### src/rtl/chacha_ctrl.sv
// Sequencer for the ChaCha quarter-round array: clears the array, loads key/counter/nonce
// bytes from the host, steps ROUNDS rounds of calc cycles, then streams the raw state out.
module chacha_ctrl #(
    parameter int ROUNDS = 20
) (
    input  logic       clk,
    input  logic       rst_n,
    input  logic       start,
    output logic       busy,
    output logic       done,
    input  logic       in_valid,
    output logic       in_ready,
    input  logic [7:0] in_data,
    output logic       out_valid,
    input  logic       out_ready,
    output logic [7:0] out_data,
    output logic       blk_clear,
    output logic       blk_write,
    output logic       blk_calc,
    output logic [1:0] blk_step,
    output logic       blk_diag,
    output logic [5:0] blk_addr,
    output logic [7:0] blk_wdata,
    input  logic [7:0] blk_rdata
);

    // Handshakes: a byte moves on a cycle where valid and ready are both high at the
    // rising clock edge; valid/ready never wait on each other combinationally here.

    typedef enum logic [2:0] {
        S_IDLE  = 3'd0,
        S_CLEAR = 3'd1,
        S_LOAD  = 3'd2,
        S_RUN   = 3'd3,
        S_OUT   = 3'd4
    } state_t;

    localparam logic [4:0] LAST_RND   = 5'(ROUNDS - 1);
    localparam logic [5:0] FIRST_LOAD = 6'd16;
    localparam logic [5:0] LAST_BYTE  = 6'd63;

    state_t     state_q, state_d;
    logic [5:0] byte_cnt_q, byte_cnt_d;
    logic [4:0] rnd_cnt_q, rnd_cnt_d;
    logic [1:0] step_cnt_q, step_cnt_d;

    always_ff @(posedge clk) begin
        if (!rst_n) begin
            state_q    <= S_IDLE;
            byte_cnt_q <= 6'd0;
            rnd_cnt_q  <= 5'd0;
            step_cnt_q <= 2'd0;
        end else begin
            state_q    <= state_d;
            byte_cnt_q <= byte_cnt_d;
            rnd_cnt_q  <= rnd_cnt_d;
            step_cnt_q <= step_cnt_d;
        end
    end

    always_comb begin
        state_d    = state_q;
        byte_cnt_d = byte_cnt_q;
        rnd_cnt_d  = rnd_cnt_q;
        step_cnt_d = step_cnt_q;
        busy       = 1'b0;
        done       = 1'b0;
        in_ready   = 1'b0;
        out_valid  = 1'b0;
        out_data   = 8'd0;
        blk_clear  = 1'b0;
        blk_write  = 1'b0;
        blk_calc   = 1'b0;
        blk_step   = 2'd0;
        blk_diag   = 1'b0;
        blk_addr   = 6'd0;
        blk_wdata  = 8'd0;

        case (state_q)
            S_IDLE: begin
                if (start) begin
                    state_d = S_CLEAR;
                end
            end

            S_CLEAR: begin
                busy       = 1'b1;
                blk_clear  = 1'b1;
                byte_cnt_d = FIRST_LOAD;
                state_d    = S_LOAD;
            end

            // Host bytes go straight through to the array; row 0 keeps its reset constants.
            S_LOAD: begin
                busy      = 1'b1;
                in_ready  = 1'b1;
                blk_write = in_valid;
                blk_addr  = byte_cnt_q;
                blk_wdata = in_data;
                if (in_valid) begin
                    if (byte_cnt_q == LAST_BYTE) begin
                        byte_cnt_d = 6'd0;
                        state_d    = S_RUN;
                    end else begin
                        byte_cnt_d = byte_cnt_q + 6'd1;
                    end
                end
            end

            // Even rounds use column routing, odd rounds diagonal routing.
            S_RUN: begin
                busy     = 1'b1;
                blk_calc = 1'b1;
                blk_step = step_cnt_q;
                blk_diag = rnd_cnt_q[0];
                if (step_cnt_q == 2'd3) begin
                    step_cnt_d = 2'd0;
                    if (rnd_cnt_q == LAST_RND) begin
                        rnd_cnt_d = 5'd0;
                        state_d   = S_OUT;
                    end else begin
                        rnd_cnt_d = rnd_cnt_q + 5'd1;
                    end
                end else begin
                    step_cnt_d = step_cnt_q + 2'd1;
                end
            end

            S_OUT: begin
                busy      = 1'b1;
                out_valid = 1'b1;
                blk_addr  = byte_cnt_q;
                out_data  = blk_rdata;
                if (out_ready) begin
                    if (byte_cnt_q == LAST_BYTE) begin
                        done       = 1'b1;
                        byte_cnt_d = 6'd0;
                        state_d    = S_IDLE;
                    end else begin
                        byte_cnt_d = byte_cnt_q + 6'd1;
                    end
                end
            end

            default: begin
                state_d = S_IDLE;
            end
        endcase
    end

endmodule
### config.mk
export PLATFORM = asap7
export DESIGN_NAME = chacha_ctrl
export DESIGN_NICKNAME = d
export VERILOG_FILES = /design/src/rtl/chacha_ctrl.sv
export SDC_FILE = /design/constraint.sdc
export NUM_CORES = 1
export LEC_CHECK = 0
export ABC_AREA = 1
export BUFFER_PORTS_ARGS = -buffer_cell BUFx2_ASAP7_75t_R
export CAP_MARGIN = 20
export CORE_MARGIN = 1
export CORE_UTILIZATION = 25
export CORNER = BC
export CTS_BUF_LIST = BUFx8_ASAP7_75t_R
export CTS_CLUSTER_DIAMETER = 8
export DETAILED_ROUTE_END_ITERATION = 8
export GPL_TIMING_DRIVEN = 0
export PLACE_DENSITY = 0.56
export SLEW_MARGIN = 5
export SYNTH_ARGS = -nofsm -noshare
export SYNTH_HDL_FRONTEND = slang
export SYNTH_SLANG_ARGS = --single-unit
### constraint.sdc
# times in ps, capacitances in fF
create_clock -name clk -period 210 [get_ports clk]
set_input_delay 42 -clock clk [delete_from_list [all_inputs] [get_ports clk]]
set_output_delay 42 -clock clk [all_outputs]
set_load 1 [all_outputs]
==> results.tsv <==
stage	metric	value	unit
routing	detail-route-antenna-nets	0	
yosys	syn-num-nets	177	
timing	period_minus_slack	212.3	ps
floorplanning	pin_count	53	
routing	post-route-drc-count	0	
power_and_ir_drop	internal_power	0.5140	mW
yosys	syn_inst	156	
global_route	number_of_global_route_vias_before_repair	1366	
yosys	synth.top_cell.area_share	0.2568	
power_and_ir_drop	power.net_switching	0.3606	mW
worst_setup_path	rrSetupSlack	3	ps
timing	max_freq	4710	MHz
timing	final.setup_skew	1.244	ps
worst_setup_path	crit_end	blk_addr[3]	
timing	worstMarginPinSlew	43.93	ps
yosys	synth.ff_latch_count	16	
global_route	grt_util_all_layers	0.04420	
worst_setup_path	cp_cell_sequence	BUFx6f -> NAND2x2 -> OAI22x1 -> BUFx6f -> INVx2 -> NOR2x1 -> BUFx3	
yosys	synth_top_cells_by_area	DFFHQNx1_ASAP7_75t_R, AND2x2_ASAP7_75t_R, NOR2x1_ASAP7_75t_R, NAND2x1_ASAP7_75t_R, OAI21x1_ASAP7_75t_R	
status	violations	setup timing	
layout	finalInstanceArea	26.64	sq um
routing	avgViaCountPerCell	5.024	
yosys	synth_flop_cell	DFFHQNx1_ASAP7_75t_R	
clock_tree	cts_hold_buf	0	
power_and_ir_drop	power.density_cell_area	32830	mW/mm^2
global_route	grt_most_used_layer	M2	
timing	final.period_utilization	1.011	
timing	rsz_0062_raised_after_global_routing	yes	
timing	finalSetupViolCount	16	
worst_setup_path	worst_ep_required_time	168	ps
layout	area_growth	46.63	%
worst_setup_path	worst_path_most_repeated_cell	BUFx6f_ASAP7_75t_R	
timing	timing_hold_violations_final	0	
routing	initialDrtViolationCount	18	
layout	antennaDiodeCount	0	
clock_tree	htree_num_levels	1	
yosys	syn_area	18.17	sq um
yosys	post_synth_most_frequent_cells	AND2x2_ASAP7_75t_R, INVx1_ASAP7_75t_R, DFFHQNx1_ASAP7_75t_R	
floorplanning	floorplan.core_area	70.96	sq um
routing	route.detailed.wl_per_inst	1.347	um
layout	post_route_cells_drive_above_1_share	0.5677	
worst_setup_path	crit_path_start	state_q[0]	
job	drv.max_cap_violation_count	0	
power_and_ir_drop	leakagePower	18.55	nW
layout	finish.cell_count_without_fillers	291	
clock_tree	clkSinkCount	16	
timing	maxSlewViolCount	0	
yosys	yosysWarningCount	1	
clock_tree	tritoncts	built	
placement	gp_routability_congestion	0.4945	
worst_setup_path	worstPathMaxFanout	5	
timing	totalNegativeSetupSlack	-16.34	ps
placement	place.detailed.hpwl	306	um
clock_tree	max-clock-path-buffers	2	
worst_setup_path	arrival	170	ps
power_and_ir_drop	power.switching_fraction	0.4123	
global_route	globalRoutem3Util	0.07549	
clock_tree	clkLatencyLatePin	33	ps
placement	detailed_place.area	23.77	sq um
power_and_ir_drop	ir_worst_vdd	6.776	mV
routing	vias	1462	
worst_setup_path	cp-start-kind	flop	
floorplanning	die_area	110.8	sq um
timing	timing.max_slew.rel_slack	0.8627	
floorplanning	die_w	10.52	um
floorplanning	row_count	31	
global_route	pin_count_of_the_biggest_net_entering_global_routing	11	
yosys	synth_area_per_cell	0.1165	sq um
yosys	synth_top_area_cell	DFFHQNx1_ASAP7_75t_R	
global_route	global_route.usage.m2	0.1096	
yosys	synth.distinct_cells	29	
clock_tree	clk_pin_slew	10	ps
power_and_ir_drop	seqPwrFrac	0.190	
global_route	grt_util_m4	0.01763	
yosys	yosys.cell_count.top_type	AND2x2_ASAP7_75t_R	
power_and_ir_drop	power.total	0.8746	mW
worst_setup_path	timing.reg2reg.worst_path_depth	10	
floorplanning	die_y	10.52	um
placement	placement.setup.worst_slack	1.742	ps
yosys	synth-async-reset-ratio	0	
clock_tree	clk_root_buffer_cell	BUFx8_ASAP7_75t_R	
routing	drt_pass1_iterations	3	
worst_setup_path	slowest_stage	DFFHQNx2_ASAP7_75t_R	
global_route	grt_pass1_wl	636	um
worst_setup_path	worst_r2r_startpoint	state_q[0]	
global_route	grt-ovfl-total	0	
power_and_ir_drop	power_frac_clock	0.117	
power_and_ir_drop	combinationalPowerShare	0.693	
timing	fin_hold_ws	34.84	ps
timing	setup_ws	-2.324	ps
yosys	synth.yosys.seq_area_share	0.2568	
routing	wirelength	392	um
placement	number_of_input_and_output_port_buffers_inserted	52	
worst_setup_path	end_kind	output port	
status	result_of_the_run	finished, violations left	
layout	finish.net_count	252	
placement	dpl.cell_count	270	
worst_setup_path	critical-path-max-stage-delay	47	ps
worst_setup_path	timing_worst_setup_path_type	flop to output port	
worst_hold_path	hold_path_class	input pin to flop	
worst_setup_path	worst_r2r_endpoint	rnd_cnt_q[2]	
floorplanning	initial_core_util	0.2560	
layout	utilization	0.3754	
clock_tree	cts_buffers	3	
sequential cells by signal (all words and copies together), names as in the netlist:
name	cells
byte_cnt_q	6
rnd_cnt_q	5
state_q	3
step_cnt_q	2
cells in the final DEF, fill, tap and decap left out:
cell type,count
OA21x2_ASAP7_75t_R,4
NOR3x1_ASAP7_75t_R,3
NAND3x1_ASAP7_75t_R,4
AND2x2_ASAP7_75t_R,24
AND3x1_ASAP7_75t_R,8
AO21x2_ASAP7_75t_R,1
AND4x1_ASAP7_75t_R,1
NOR3x2_ASAP7_75t_R,1
NOR2x1_ASAP7_75t_R,14
OR4x1_ASAP7_75t_R,1
NAND2x1_ASAP7_75t_R,12
INVx4_ASAP7_75t_R,1
NAND2x2_ASAP7_75t_R,4
AO21x1_ASAP7_75t_R,7
OAI21x1_ASAP7_75t_R,9
AND3x2_ASAP7_75t_R,1
BUFx8_ASAP7_75t_R,3
AOI21x1_ASAP7_75t_R,5
OAI22x1_ASAP7_75t_R,1
DFFHQNx2_ASAP7_75t_R,1
INVx2_ASAP7_75t_R,3
XOR2x2_ASAP7_75t_R,1
BUFx12f_ASAP7_75t_R,1
DFFHQNx1_ASAP7_75t_R,15
NOR2x2_ASAP7_75t_R,6
AOI22x1_ASAP7_75t_R,1
OA211x2_ASAP7_75t_R,2
BUFx3_ASAP7_75t_R,26
BUFx6f_ASAP7_75t_R,6
INVx1_ASAP7_75t_R,18
AND2x4_ASAP7_75t_R,2
BUFx2_ASAP7_75t_R,41
BUFx4f_ASAP7_75t_R,1
INVx3_ASAP7_75t_R,1
cells by family (layout without fill, tap and decap cells):
kind of cell / Yosys count / after routing / share of synthesized area
AOI/OAI and AO/OA: 30 / 30 / 0.1806
DFF: 16 / 16 / 0.2568
and+or+nand+nor: 81 / 81 / 0.4639
buffers and inverters: 28 / 101 / 0.08989
xor gates and xnor gates: 1 / 1 / 0.008828
power by group through the flow:
stage	registers [mW]	clock network, mW	logic [mW]
final	0.166	0.102	0.606
after global routing	0.167	0.108	0.633
after CTS	0.167	0.105	0.569
after detailed placement	0.173	0	0.493
after global placement	0.173	0	0.493
after floorplan	0.172	0	0.406
layout make-up:
type / instances / area [sq um]
inverter: 23 / 1.123
multi-input combinational: 112 / 11.98
buffer: 5 / 0.5978
timing repair buffer: 70 / 5.919
clock buffer: 3 / 0.5249
tap: 62 / 1.808
fill: 368 / 44.32
sequential: 16 / 4.680
worst min path at each step:
stage	to	cells after the start	slack [ps]	from
2_1_floorplan	rnd_cnt_q[1]	2	43	rnd_cnt_q[1]
3_3_place_gp	rnd_cnt_q[1]	2	44	rnd_cnt_q[1]
3_5_place_dp	rnd_cnt_q[1]	2	44	rnd_cnt_q[1]
4_1_cts	state_q[0]	3	35	rst_n
5_1_grt	state_q[0]	3	35	rst_n
6_report	state_q[0]	3	35	rst_n
critical path: cells and delay by family, from the launching register on:
kind | cells | cell delay (ps)
buffers and inverters | 4 | 57
AO/OA/AOI/OAI | 1 | 14
AND/OR/NAND/NOR | 2 | 16
flip-flops | 1 | 47
per-layer routing:
layer / up-vias / routed length [um]
M7: - / 0
M3: 60 / 161
M2: 748 / 177
M6: 0 / 0
M5: 0 / 11
M1: 640 / -
M4: 14 / 42
timing repair:
item                                    CTS  global route
gates resized for setup                  19             5
pin swaps                                13             3
setup buffers                             8             8
gates cloned                              2             0
endpoints found under the hold margin     0             0
endpoints found under the setup margin   27            29
Note: power is estimated with default switching activity, not from simulation.
